===== src/rtl/adat_rx_frame_parser_param.sv =====
// ADAT receive frame parser: tracks frame position from decoded bit groups,
// extracts user bits and channel words, checks separators, maps S/MUX slots.
module adat_rx_frame_parser_param #(
  parameter int NUM_CHANNELS = 8,
  parameter int DATA_WIDTH   = 24,
  parameter int CH_W         = (NUM_CHANNELS > 1) ? $clog2(NUM_CHANNELS) : 1
) (
  input  logic                  i_clk,
  input  logic                  i_rst,
  input  logic [4:0]            i_bits,
  input  logic [2:0]            i_bit_count,
  input  logic                  i_valid,
  input  logic                  i_sync,
  input  logic [1:0]            i_smux_mode,
  output logic [3:0]            o_user,
  output logic [DATA_WIDTH-1:0] o_data,
  output logic [CH_W-1:0]       o_channel,
  output logic [CH_W-1:0]       o_audio_ch,
  output logic [1:0]            o_sample_idx,
  output logic                  o_data_valid,
  output logic                  o_frame_done,
  output logic                  o_sep_error,
  output logic                  o_overrun
);

  localparam int NIB       = DATA_WIDTH / 4;
  localparam int FRAME_LEN = 5 + NUM_CHANNELS * NIB * 5;
  localparam int PW        = $clog2(FRAME_LEN + 1);
  localparam int NW        = (NIB > 1) ? $clog2(NIB) : 1;
  localparam logic [PW-1:0]   LEN_P    = PW'(FRAME_LEN);
  localparam logic [PW-1:0]   USER_END = PW'(5);
  localparam logic [NW-1:0]   NIB_LAST = NW'(NIB - 1);
  localparam logic [CH_W-1:0] CH_LAST  = CH_W'(NUM_CHANNELS - 1);

  typedef enum logic [1:0] {IDLE, USER, DATA, DONE} state_t;

  state_t                state_q, state_d;
  logic [PW-1:0]         pos_q, pos_d;
  logic [2:0]            bit_q, bit_d;
  logic [NW-1:0]         nib_q, nib_d;
  logic [CH_W-1:0]       ch_q, ch_d;
  logic [DATA_WIDTH-1:0] word_q, word_d;
  logic [3:0]            user_sh_q, user_sh_d;
  logic [3:0]            user_q, user_d;
  logic [DATA_WIDTH-1:0] data_q, data_d;
  logic [CH_W-1:0]       channel_q, channel_d;
  logic [CH_W-1:0]       audio_q, audio_d;
  logic [1:0]            sample_q, sample_d;
  logic                  dv_q, dv_d;
  logic                  fd_q, fd_d;
  logic                  sep_q, sep_d;
  logic                  ovr_q, ovr_d;
  logic                  b;
  logic [2:0]            ch_ext;

  // Walk the group bit by bit so any alignment, including a word boundary
  // inside the group, lands on the correct frame offset.
  always_comb begin
    state_d   = state_q;
    pos_d     = pos_q;
    bit_d     = bit_q;
    nib_d     = nib_q;
    ch_d      = ch_q;
    word_d    = word_q;
    user_sh_d = user_sh_q;
    user_d    = user_q;
    data_d    = data_q;
    channel_d = channel_q;
    audio_d   = audio_q;
    sample_d  = sample_q;
    dv_d      = 1'b0;
    fd_d      = 1'b0;
    sep_d     = sep_q;
    ovr_d     = ovr_q;
    b         = 1'b0;
    ch_ext    = '0;
    if (!i_sync) begin
      state_d   = IDLE;
      pos_d     = '0;
      bit_d     = '0;
      nib_d     = '0;
      ch_d      = '0;
      word_d    = '0;
      user_sh_d = '0;
      sep_d     = 1'b0;
      ovr_d     = 1'b0;
    end else begin
      if (state_q == IDLE) state_d = USER;
      if (i_valid && i_bit_count != 3'd0 && i_bit_count <= 3'd5) begin
        for (int unsigned i = 0; i < 5; i++) begin
          if (3'(i) < i_bit_count) begin
            b = i_bits[i];
            case (state_d)
              USER: begin
                if (pos_d == '0) begin
                  if (!b) sep_d = 1'b1;
                end else begin
                  user_sh_d[2'(pos_d - PW'(1))] = b;
                end
                pos_d = pos_d + PW'(1);
                if (pos_d == USER_END) begin
                  state_d = DATA;
                  user_d  = user_sh_d;
                end
              end
              DATA: begin
                if (bit_d != 3'd4) begin
                  word_d = {word_d[DATA_WIDTH-2:0], b};
                  bit_d  = bit_d + 3'd1;
                end else begin
                  if (!b) sep_d = 1'b1;
                  bit_d = '0;
                  if (nib_d == NIB_LAST) begin
                    nib_d     = '0;
                    dv_d      = 1'b1;
                    data_d    = word_d;
                    channel_d = ch_d;
                    ch_ext    = 3'(ch_d);
                    case (i_smux_mode)
                      2'd1: begin
                        audio_d  = CH_W'(ch_ext >> 1);
                        sample_d = {1'b0, ch_ext[0]};
                      end
                      2'd2: begin
                        audio_d  = CH_W'(ch_ext >> 2);
                        sample_d = ch_ext[1:0];
                      end
                      default: begin
                        audio_d  = ch_d;
                        sample_d = 2'd0;
                      end
                    endcase
                    if (ch_d == CH_LAST) fd_d = 1'b1;
                    else                 ch_d = ch_d + CH_W'(1);
                  end else begin
                    nib_d = nib_d + NW'(1);
                  end
                end
                pos_d = pos_d + PW'(1);
                if (pos_d == LEN_P) state_d = DONE;
              end
              DONE:    ovr_d = 1'b1;
              default: ;
            endcase
          end
        end
      end
    end
  end

  // State and registered outputs; reset clears everything immediately.
  always_ff @(posedge i_clk or negedge i_rst) begin
    if (!i_rst) begin
      state_q   <= IDLE;
      pos_q     <= '0;
      bit_q     <= '0;
      nib_q     <= '0;
      ch_q      <= '0;
      word_q    <= '0;
      user_sh_q <= '0;
      user_q    <= '0;
      data_q    <= '0;
      channel_q <= '0;
      audio_q   <= '0;
      sample_q  <= '0;
      dv_q      <= 1'b0;
      fd_q      <= 1'b0;
      sep_q     <= 1'b0;
      ovr_q     <= 1'b0;
    end else begin
      state_q   <= state_d;
      pos_q     <= pos_d;
      bit_q     <= bit_d;
      nib_q     <= nib_d;
      ch_q      <= ch_d;
      word_q    <= word_d;
      user_sh_q <= user_sh_d;
      user_q    <= user_d;
      data_q    <= data_d;
      channel_q <= channel_d;
      audio_q   <= audio_d;
      sample_q  <= sample_d;
      dv_q      <= dv_d;
      fd_q      <= fd_d;
      sep_q     <= sep_d;
      ovr_q     <= ovr_d;
    end
  end

  assign o_user       = user_q;
  assign o_data       = data_q;
  assign o_channel    = channel_q;
  assign o_audio_ch   = audio_q;
  assign o_sample_idx = sample_q;
  assign o_data_valid = dv_q;
  assign o_frame_done = fd_q;
  assign o_sep_error  = sep_q;
  assign o_overrun    = ovr_q;

endmodule


===== config.mk =====
export PLATFORM = asap7
export DESIGN_NAME = adat_rx_frame_parser_param
export DESIGN_NICKNAME = d
export VERILOG_FILES = /design/src/rtl/adat_rx_frame_parser_param.sv
export SDC_FILE = /design/constraint.sdc
export NUM_CORES = 1
export LEC_CHECK = 0
export BUFFER_PORTS_ARGS = -buffer_cell BUFx2_ASAP7_75t_R
export CAP_MARGIN = 30
export CORE_MARGIN = 0.5
export CORE_UTILIZATION = 30
export CORNER = TC
export CTS_CLUSTER_DIAMETER = 50
export CTS_CLUSTER_SIZE = 14
export DETAILED_ROUTE_END_ITERATION = 10
export PLACE_DENSITY = 0.56
export SYNTH_ARGS = -nofsm -noshare
export SYNTH_HDL_FRONTEND = slang
export SYNTH_SLANG_ARGS = --single-unit

===== constraint.sdc =====
# times in ps, capacitances in fF
create_clock -name i_clk -period 2030 [get_ports i_clk]
set_input_delay 0 -clock i_clk [delete_from_list [all_inputs] [get_ports i_clk]]
set_output_delay 0 -clock i_clk [all_outputs]
set_load 5 [all_outputs]

==> results.sh, run 1 <==
export IMPL_portBuffers=53
export IMPL_max_freq_mhz=962.6
export IMPL_yosysTopAreaCellShare=0.1901
export IMPL_cts_htree_levels=3
export IMPL_grt_pass1_wl_um=7586
export IMPL_clk_pin_slew_ps=21
export IMPL_slowest_stage="AND4x1"
export IMPL_overflow=0
export IMPL_worstRegToRegCells=14
export IMPL_cp_arrival_ps=1094
export IMPL_ys_seq_elements=87
export IMPL_setup_violations=0
export IMPL_initial_core_util=0.3046
export IMPL_drive_gt1_frac=0.3447
export IMPL_core_um2=569.7
export IMPL_cp_end_kind="flop"
export IMPL_post_route_min_period_ps=1039
export IMPL_tightest_slew_ps=241.3
export IMPL_hpwl_um=3770
export IMPL_synth_top_cell_by_area="DFFASRHQNx1"
export IMPL_drtIter0Drc=356
export IMPL_antennaDiodeCount=0
export IMPL_synth_ff_type="DFFASRHQNx1"
export IMPL_relSlewSlack=0.2458
export IMPL_cts_buffer_depth=2
export IMPL_p_leak_nw=167.2
export IMPL_die_area_um2=627.5
export IMPL_rows=88
export IMPL_synth_most_common_cell="AO21x1"
export IMPL_tritoncts="done"
export IMPL_setup_slack_ps=991.2
export IMPL_ir_drop_mv=0.5874
export IMPL_yosys_warnings=1
export IMPL_cpPeakStageDelay_ps=121
export IMPL_ys_async_sr_fraction=1.000
export IMPL_seq_area_frac_synth=0.1901
export IMPL_wl_m4_um=438
export IMPL_drv_cap=0
export IMPL_synth_area_leaders="DFFASRHQNx1 (19%), AO21x1 (11%), AND2x2 (7.3%)"
export IMPL_cts_setup_buffers=0
export IMPL_rr_endpoint="o_sample_idx[0]$_DFFE_PN0P_"
export IMPL_maxSlewViolCount=0
export IMPL_ys_types=48
export IMPL_reg2reg_slack_ps=991
export IMPL_grtUsageTotal=0.09642
export IMPL_drc=0
export IMPL_cp_required_ps=2085
export IMPL_syn_mean_instance_area_um2=0.1168
export IMPL_finalSetupTns_ps=0
export IMPL_r2r_start="state_q[1]$_DFF_PN0_"
export IMPL_synthTopCellsByCount="AO21x1 (212), AND2x2 (144), OA21x2 (102), NAND2x1 (93), DFFASRHQNx1 (87)"
export IMPL_totalWireLength_um=5082
export IMPL_grt_max_degree=58
export IMPL_critPathLaunchType="flop"
export IMPL_finClkSkew_ps=4.068
export IMPL_wl_m3_um=2610
export IMPL_numCtsBuffers=9
export IMPL_routedLengthm2_um=1882
export IMPL_drtPass1Iterations=4
export IMPL_crit_chain="NOR2x1 -> NOR3x1 -> AND3x1 -> NOR2x1 -> XNOR2x1 -> OR5x1 -> OR4x1 -> AO32x2 -> AND3x2 -> AOI221x1 -> AND4x1 -> AO21x1 -> NAND2x2 -> AO32x1"
export IMPL_cts_root_buf="BUFx8"
export IMPL_gp_congestion=0.5928
export IMPL_cpLargestDelayFamily="simple AND/OR/NAND/NOR gates"
export IMPL_synth_area_um2=173.5
export IMPL_cpMostUsedCell="NOR2x1"
export IMPL_worstSkewPairLatency_ps=62
export IMPL_areaGrowthSynthToFinish_pct=5.529
export IMPL_post_synth_inst_count=1485
export IMPL_vias=15640
export IMPL_timing_final_crit_share=0.5117
export IMPL_fin_hold_ws_ps=3.004
export IMPL_hold_class="in2async"
export IMPL_ant_nets=0
export IMPL_ioPinCount=54
export IMPL_final_nets=1564
export IMPL_final_hold_viol_count=0
export IMPL_power_density_nw_per_um2=1598
export IMPL_pre_cts_slack_ps=1016
export IMPL_wl_per_cell_um=2.936
export IMPL_die_w_um=25.05
export IMPL_numClockSinks=87
export IMPL_status="finished clean"
export IMPL_critPathKind="reg2reg"
export IMPL_die_y_um=25.05
export IMPL_cp_max_fo=28
export IMPL_crit_buf_inv=0
export IMPL_via_per_inst=9.035
export IMPL_grt_pass1_vias=13446
export IMPL_rsz0062_at_grt="false"
export IMPL_routed_top_layer="M7"
layout by cell type (no fill, tap or decap), drive strengths merged, types with 18 or more instances in the layout:
| cell type | Yosys | routed |
|---|---|---|
| AO32 | 28 | 28 |
| AO21 | 212 | 212 |
| OA222 | 62 | 62 |
| NAND2 | 94 | 94 |
| DFFASRHQN | 87 | 87 |
| AND3 | 70 | 70 |
| AOI21 | 63 | 63 |
| OA211 | 31 | 31 |
| TIEHI | 1 | 87 |
| OAI21 | 31 | 31 |
| OR2 | 44 | 44 |
| NOR2 | 61 | 61 |
| BUF | 103 | 80 |
| AND4 | 29 | 29 |
| XNOR2 | 36 | 36 |
| INV | 81 | 84 |
| AO221 | 18 | 18 |
| OR3 | 65 | 65 |
| OR4 | 25 | 25 |
| AND2 | 145 | 145 |
| OA21 | 102 | 102 |
worst max-delay path by stage:
stage               slack [ps]            startpoint                     endpoint  cells after the start
floorplan                 1299  pos_q[5]$_DFFE_PN0P_        word_q[3]$_DFFE_PN0P_                     17
detailed placement        1016  state_q[1]$_DFF_PN0_  o_sample_idx[0]$_DFFE_PN0P_                     14
CTS                       1012  state_q[1]$_DFF_PN0_  o_sample_idx[0]$_DFFE_PN0P_                     14
finish                     991  state_q[1]$_DFF_PN0_  o_sample_idx[0]$_DFFE_PN0P_                     14
global route               960  state_q[1]$_DFF_PN0_  o_sample_idx[0]$_DFFE_PN0P_                     14
global placement          1029  state_q[1]$_DFF_PN0_  o_sample_idx[0]$_DFFE_PN0P_                     14
logic make-up after synthesis:
kind of cell / share of synthesized area
compound gates: 0.3944
xor+xnor: 0.03907
simple gates: 0.3092
flops: 0.1901
fa+ha+maj: 0.0007562
other cells: 0.0002521
buf+inv: 0.06621
what timing repair did:
item / 4_1_cts / 5_1_grt
hold endpoints to repair: 35 / 0
endpoints found under the setup margin: 0 / 0
gates resized for setup: 0 / 0
hold buffers: 7 / 0
through the flow:
stage	cell area, um2	utilization	instances	power [mW]
after floorplan	177.3	-	1571	0.2259
after global placement	179.3	0.3148	1708	0.2474
after detailed placement	179.3	0.3148	1708	0.2483
after CTS	183.1	0.3214	1731	0.2914
after global routing	183.1	0.3214	1731	0.3037
final	183.1	0.3214	1731	0.2926
power breakdown:
| part | internal, mW | switching [mW] |
|---|---|---|
| clock network | 0.0179 | 0.0249 |
| registers | 0.0407 | 0.00983 |
| logic | 0.0866 | 0.112 |
worst register-to-register path: cells and delay by family, from the launching register on:
| kind | cells | stage delay [ps] |
|---|---|---|
| AO/OA/AOI/OAI | 4 | 287 |
| XOR/XNOR | 1 | 39 |
| flip-flops | 1 | 120 |
| AND/OR/NAND/NOR | 9 | 589 |
cell type report:
type                       instances  area (um2)
tie                               87       3.805
tap                              176       5.132
fill                            2674       386.6
multi-input combinational       1213       129.0
sequential                        87       32.98
clock inverter                     7       1.720
inverter                          81       3.543
timing repair buffer              71       5.351
clock buffer                       9       1.575
sequential cells by signal, summed over array words and instances (netlist names), 4 cells and up:
signal	count
word_q	24
o_data	24
o_user	4
user_sh_q	4
pos_q	8
per-layer routing:
layer | vias to the layer above | GRT usage
M2 | 8870 | 0.2181
M5 | 2 | 0.01921
M4 | 92 | 0.01999
M3 | 1072 | 0.2066
M1 | 5602 | -
M6 | 2 | 0.0002061
M7 | - | 0.001082
(Power assumes the default switching activity.)
==> run 2, diff against run 1 <==
clock period = 1010 ps   (was 2030 ps; I/O delays follow)
==> run 2 against run 1 <==
Final cell count up 0.17%. Cell area about the same. Die area unchanged. Sequential cell count unchanged. Fmax up 14%. Global-route usage up 0.12 points. First-iteration DRC count up 32%.
==> results.sh, run 2 (synthesized netlist as in run 1, its figures left out) <==
export IMPL_worstRegToRegCells=16
export IMPL_grt_pass1_vias=13164
export IMPL_finClkSkew_ps=4.270
export IMPL_dpl_instance_area_um2=179.6
export IMPL_p_leak_nw=167.9
export IMPL_relSlewSlack=0.1897
export IMPL_critPathKind="reg2reg"
export IMPL_drive_gt1_frac=0.3460
export IMPL_areaGrowthSynthToFinish_pct=5.579
export IMPL_grtUsageTotal=0.09759
export IMPL_multiInputGateArea_um2=129.0
export IMPL_cts_setup_buffers=0
export IMPL_worstSkewPairLatency_ps=62
export IMPL_ioPinCount=54
export IMPL_portBuffers=53
export IMPL_intPower_mw=0.2928
export IMPL_gp_congestion=0.6511
export IMPL_most_common_layout_cells="AO21x1 (212), AND2x2 (144), OA21x2 (102)"
export IMPL_die_y_um=25.05
export IMPL_post_route_min_period_ps=913.2
export IMPL_initial_core_util=0.3046
export IMPL_register_area_um2=32.98
export IMPL_max_freq_mhz=1095
export IMPL_fin_hold_ws_ps=3.902
export IMPL_clk_pin_slew_ps=21
export IMPL_p_comb_frac=0.689
export IMPL_clock_power_share=0.144
export IMPL_hpwl_um=3792
export IMPL_power_density_nw_per_um2=3232
export IMPL_antennaDiodeCount=0
export IMPL_cts_buffer_depth=2
export IMPL_numCtsBuffers=9
export IMPL_drv_cap=0
export IMPL_setup_violations=0
export IMPL_cp_end_kind="flop"
export IMPL_cpPeakStageDelay_ps=116
export IMPL_tightest_slew_ps=259.3
export IMPL_final_common_cell="AO21x1"
export IMPL_tritoncts="done"
export IMPL_wl_per_cell_um=2.972
export IMPL_cp_max_fo=28
export IMPL_cp_arrival_ps=969
export IMPL_ant_nets=0
export IMPL_die_w_um=25.05
export IMPL_cp_required_ps=1065
export IMPL_slowest_stage="DFFASRHQNx1"
export IMPL_r2r_start="pos_q[0]$_DFFE_PN0P_"
export IMPL_rows=88
export IMPL_grt_max_degree=74
export IMPL_hold_class="in2async"
export IMPL_reg2reg_slack_ps=97
export IMPL_ctsResizeCount=0
export IMPL_crit_buf_inv=2
export IMPL_finalSetupTns_ps=0
export IMPL_critPathLaunchType="flop"
export IMPL_design_area_um2=183.2
export IMPL_grt_pass1_wl_um=7630
export IMPL_ir_drop_mv=0.8649
export IMPL_cts_htree_levels=3
export IMPL_numClockSinks=87
export IMPL_overflow=0
export IMPL_pre_cts_slack_ps=119.0
export IMPL_setup_slack_ps=96.81
export IMPL_status="finished clean"
export IMPL_final_hold_viol_count=0
export IMPL_cpLargestDelayFamily="simple AND/OR/NAND/NOR gates"
export IMPL_p_switching_mw=0.2992
export IMPL_cts_root_buf="BUFx8"
export IMPL_drtIter0Drc=470
export IMPL_drtPass1Iterations=4
export IMPL_vias=15573
export IMPL_maxSlewViolCount=0
export IMPL_p_sw_frac=0.5053
export IMPL_core_um2=569.7
export IMPL_pwr_share_seq=0.167
export IMPL_timing_final_crit_share=0.9042
export IMPL_drc=0
export IMPL_final_nets=1567
export IMPL_utilization=0.3216
export IMPL_totalWireLength_um=5153
export IMPL_die_area_um2=627.5
export IMPL_rsz0062_at_grt="false"
export IMPL_rr_endpoint="o_sample_idx[0]$_DFFE_PN0P_"
export IMPL_via_per_inst=8.981
export IMPL_crit_chain="OR4x1 -> XNOR2x1 -> OA211x2 -> NOR3x1 -> AND4x1 -> XNOR2x2 -> OR4x1 -> AO32x2 -> AND3x2 -> AOI221x1 -> AND4x1 -> BUFx3 -> AO21x1 -> BUFx3 -> NAND2x2 -> AO32x1"
export IMPL_nFillCells=2686
[run 2: timing repair]
action	CTS	global route
hold buffers	7	0
endpoints found under the hold margin	33	0
endpoints found under the setup margin	0	0
[run 2: layout make-up]
cell class              count  share of cell area
flip-flops and latches     87              0.1800
repair buffers             74             0.03096
clock buffers               9            0.008595
well taps                 176             0.02801
clock inverters             7            0.008118
multi-input cells        1213              0.7042
tie cells                  87             0.02077
inverters                  81             0.01934
[run 2: how the worst max path moves through the flow]
stage | startpoint | end | slack, ps | cells past startpoint
after floorplan | pos_q[5]$_DFFE_PN0P_ | word_q[3]$_DFFE_PN0P_ | 279 | 17
after global placement | pos_q[0]$_DFFE_PN0P_ | o_sample_idx[0]$_DFFE_PN0P_ | 126 | 16
after detailed placement | pos_q[0]$_DFFE_PN0P_ | o_sample_idx[0]$_DFFE_PN0P_ | 119 | 16
after CTS | pos_q[0]$_DFFE_PN0P_ | o_sample_idx[0]$_DFFE_PN0P_ | 113 | 16
after global routing | pos_q[0]$_DFFE_PN0P_ | o_sample_idx[0]$_DFFE_PN0P_ | 75 | 16
final | pos_q[0]$_DFFE_PN0P_ | o_sample_idx[0]$_DFFE_PN0P_ | 97 | 16
[run 2: layer usage]
metal | up-vias | global-route usage | wire length [um]
M2 | 8798 | 0.2230 | 1905
M3 | 1065 | 0.2101 | 2683
M6 | 0 | 0 | 0
M4 | 99 | 0.01825 | 443
M1 | 5609 | - | -
M5 | 2 | 0.01843 | 120
M7 | - | 0 | 0
[run 2: metrics by stage]
step	std cells	power [mW]
6_report	1734	0.5921
5_1_grt	1734	0.6117
4_1_cts	1734	0.5882
3_5_place_dp	1711	0.5022
3_3_place_gp	1711	0.5006
2_1_floorplan	1571	0.4539
[run 2: power groups by stage]
stage / clock, mW / sequential (mW) / combinational, mW
final: 0.0853 / 0.0991 / 0.408
after global routing: 0.0902 / 0.100 / 0.422
after CTS: 0.0866 / 0.0988 / 0.403
after detailed placement: 0 / 0.101 / 0.401
after global placement: 0 / 0.101 / 0.400
after floorplan: 0 / 0.0936 / 0.360
[run 2: worst reg2reg max path, stage by stage, from the launching register on]
cell and delay, ps:
DFFASRHQNx1 116, OR4x1 86, XNOR2x1 45, OA211x2 44, NOR3x1 39, AND4x1 60
XNOR2x2 42, OR4x1 61, AO32x2 58, AND3x2 30, AOI221x1 49, AND4x1 44
BUFx3 43, AO21x1 33, BUFx3 41, NAND2x2 60, AO32x1 59
==> run 3, diff against run 2 <==
CORE_MARGIN = 1.2   (was 0.5)
PLACE_DENSITY = unset   (was 0.56)
PLACE_DENSITY_LB_ADDON = 0.2   (was unset)
==> run 3 against run 2 <==
The flow now finishes with violations (hold timing). Hold slack worse by 8.1 ps. Sequential power decreased by 1%. Combinational power hardly changed. Total power increased by 0.11%. Register-to-register slack improved by 14 ps. Non-clock buffer count grew 1. Sequential share of layout area about the same. Worst setup slack improved by 14 ps. Cell area is essentially flat. Fmax grew 1.5%.
==> results.sh, run 3 (synthesized netlist as in run 1, its figures left out) <==
export IMPL_rsz0062_at_grt="false"
export IMPL_drtPass1Iterations=4
export IMPL_ir_drop_mv=1.040
export IMPL_final_hold_viol_count=10
export IMPL_hpwl_um=3916
export IMPL_cp_max_fo=20
export IMPL_tightest_slew_ps=222.6
export IMPL_drtIter0Drc=372
export IMPL_cpPeakStageDelay_ps=117
export IMPL_setup_violations=0
export IMPL_finalSetupTns_ps=0
export IMPL_maxSlewViolCount=0
export IMPL_post_route_min_period_ps=899.6
export IMPL_grt_max_degree=57
export IMPL_antennaDiodeCount=0
export IMPL_wl_per_cell_um=3.012
export IMPL_areaGrowthSynthToFinish_pct=5.663
export IMPL_design_area_um2=183.3
export IMPL_final_nets=1568
export IMPL_violations="hold timing"
export IMPL_use_m2=0.2048
export IMPL_totalWireLength_um=5226
export IMPL_cpMostUsedCell="OR4x1"
export IMPL_nFillCells=2770
export IMPL_hold_class="in2async"
export IMPL_initial_core_util=0.3046
export IMPL_most_common_layout_cells="AO21x1 (212), AND2x2 (144), OA21x2 (102)"
export IMPL_slowest_stage="DFFASRHQNx1"
export IMPL_drv_cap=0
export IMPL_clk_pin_slew_ps=23
export IMPL_cp_required_ps=1053
export IMPL_grt_pass1_vias=13269
export IMPL_numClockSinks=87
export IMPL_cts_buffer_depth=2
export IMPL_die_y_um=26.45
export IMPL_final_common_cell="AO21x1"
export IMPL_via_per_inst=8.847
export IMPL_dpl_instance_area_um2=179.9
export IMPL_timing_final_crit_share=0.8907
export IMPL_die_area_um2=699.6
export IMPL_finalPower_mw=0.5928
export IMPL_crit_chain="OR4x1 -> XNOR2x1 -> OA211x2 -> NOR3x1 -> AND4x1 -> XNOR2x2 -> OR4x1 -> AO32x2 -> AND3x2 -> AOI221x1 -> AO221x1 -> BUFx3 -> AND2x2 -> OR2x2 -> OA222x2"
export IMPL_globalRoutem3Util=0.1833
export IMPL_power_density_nw_per_um2=3233
export IMPL_grtUsageTotal=0.08747
export IMPL_critPathKind="reg2reg"
export IMPL_worstSkewPairLatency_ps=62
export IMPL_numCtsBuffers=9
export IMPL_finClkSkew_ps=6.104
export IMPL_core_um2=569.7
export IMPL_cp_arrival_ps=943
export IMPL_die_w_um=26.45
export IMPL_cp_end_kind="flop"
export IMPL_portBuffers=53
export IMPL_overflow=0
export IMPL_cts_root_buf="BUFx8"
export IMPL_drc=0
export IMPL_critPathLaunchType="flop"
export IMPL_use_m4=0.01777
export IMPL_ant_nets=0
export IMPL_gp_congestion=0.5950
export IMPL_drive_gt1_frac=0.3464
export IMPL_grt_busiest_layer="M2"
export IMPL_ctsResizeCount=0
export IMPL_tritoncts="done"
export IMPL_status="finished, violations left"
export IMPL_rows=88
export IMPL_fin_hold_ws_ps=-4.204
export IMPL_cts_htree_levels=3
export IMPL_max_freq_mhz=1112
export IMPL_vias=15349
export IMPL_p_leak_nw=168.4
export IMPL_ioPinCount=54
export IMPL_relSlewSlack=0.3045
export IMPL_grt_pass1_wl_um=7747
==> run 3: area by class of cell <==
| type | instances | area [um2] | area share |
|---|---|---|---|
| tap | 176 | 5.132 | 0.02799 |
| tie | 87 | 3.805 | 0.02076 |
| inverter | 81 | 3.543 | 0.01932 |
| clock inverter | 6 | 1.312 | 0.007157 |
| timing repair buffer | 75 | 5.788 | 0.03157 |
| sequential | 87 | 32.98 | 0.1799 |
| multi-input combinational | 1213 | 129.0 | 0.7036 |
| clock buffer | 10 | 1.779 | 0.009702 |
==> run 3: power by group <==
group / total [mW] / switching (mW) / internal (mW) / leakage, nW
logic: 0.408 / 0.233 / 0.175 / 152
clock network: 0.0871 / 0.0481 / 0.0391 / 3.38
registers: 0.0980 / 0.0162 / 0.0819 / 12.9
total: 0.593 / 0.297 / 0.296 / 168
==> run 3: timing repair <==
| action | 4_1_cts | 5_1_grt |
|---|---|---|
| hold buffers | 5 | 0 |
| endpoints found under the hold margin | 34 | 0 |
| setup buffers | 0 | 0 |
==> run 3: metal layers <==
layer,share of wire,up-vias,wire (um)
M5,0.019,2,98
M4,0.081,71,423
M6,0.00038,0,2
M3,0.51,860,2641
M7,0,-,0
M2,0.39,8807,2059
M1,-,5609,-
==> run 3: stage by stage <==
| step | utilization | instances | worst slack (ps) | hold slack (ps) |
|---|---|---|---|---|
| after floorplan | - | 1571 | 279.0 | -21.16 |
| after global placement | 0.3158 | 1714 | 133.8 | 20.62 |
| after detailed placement | 0.3158 | 1714 | 125.6 | 21.46 |
| after CTS | 0.3218 | 1735 | 124.1 | 1.698 |
| after global routing | 0.3218 | 1735 | 88.59 | 1.851 |
| final | 0.3218 | 1735 | 110.4 | -4.204 |
==> run 3: final timing paths <==
| kind | start | end | slack, ps | cells past startpoint |
|---|---|---|---|---|
| max | pos_q[0]$_DFFE_PN0P_ | word_q[5]$_DFFE_PN0P_ | 110 | 15 |
| min | i_rst | pos_q[3]$_DFFE_PN0P_ | -4 | 3 |
| max reg2reg | pos_q[0]$_DFFE_PN0P_ | word_q[5]$_DFFE_PN0P_ | 110 | 15 |
| min reg2reg | o_sample_idx[1]$_DFFE_PN0P_ | o_sample_idx[1]$_DFFE_PN0P_ | 68 | 2 |
| max in group asynchronous | i_rst | ch_q[1]$_DFFE_PN0P_ | 957 | 3 |
| min in group i_clk | i_smux_mode[0] | o_sample_idx[0]$_DFFE_PN0P_ | 5 | 4 |
==> run 3: critical path: cells and delay by family (launching register included) <==
kind	cells	cell delay (ps)
buf+inv	1	52
flops	1	117
xor+xnor	2	88
simple gates	7	322
compound gates	5	287
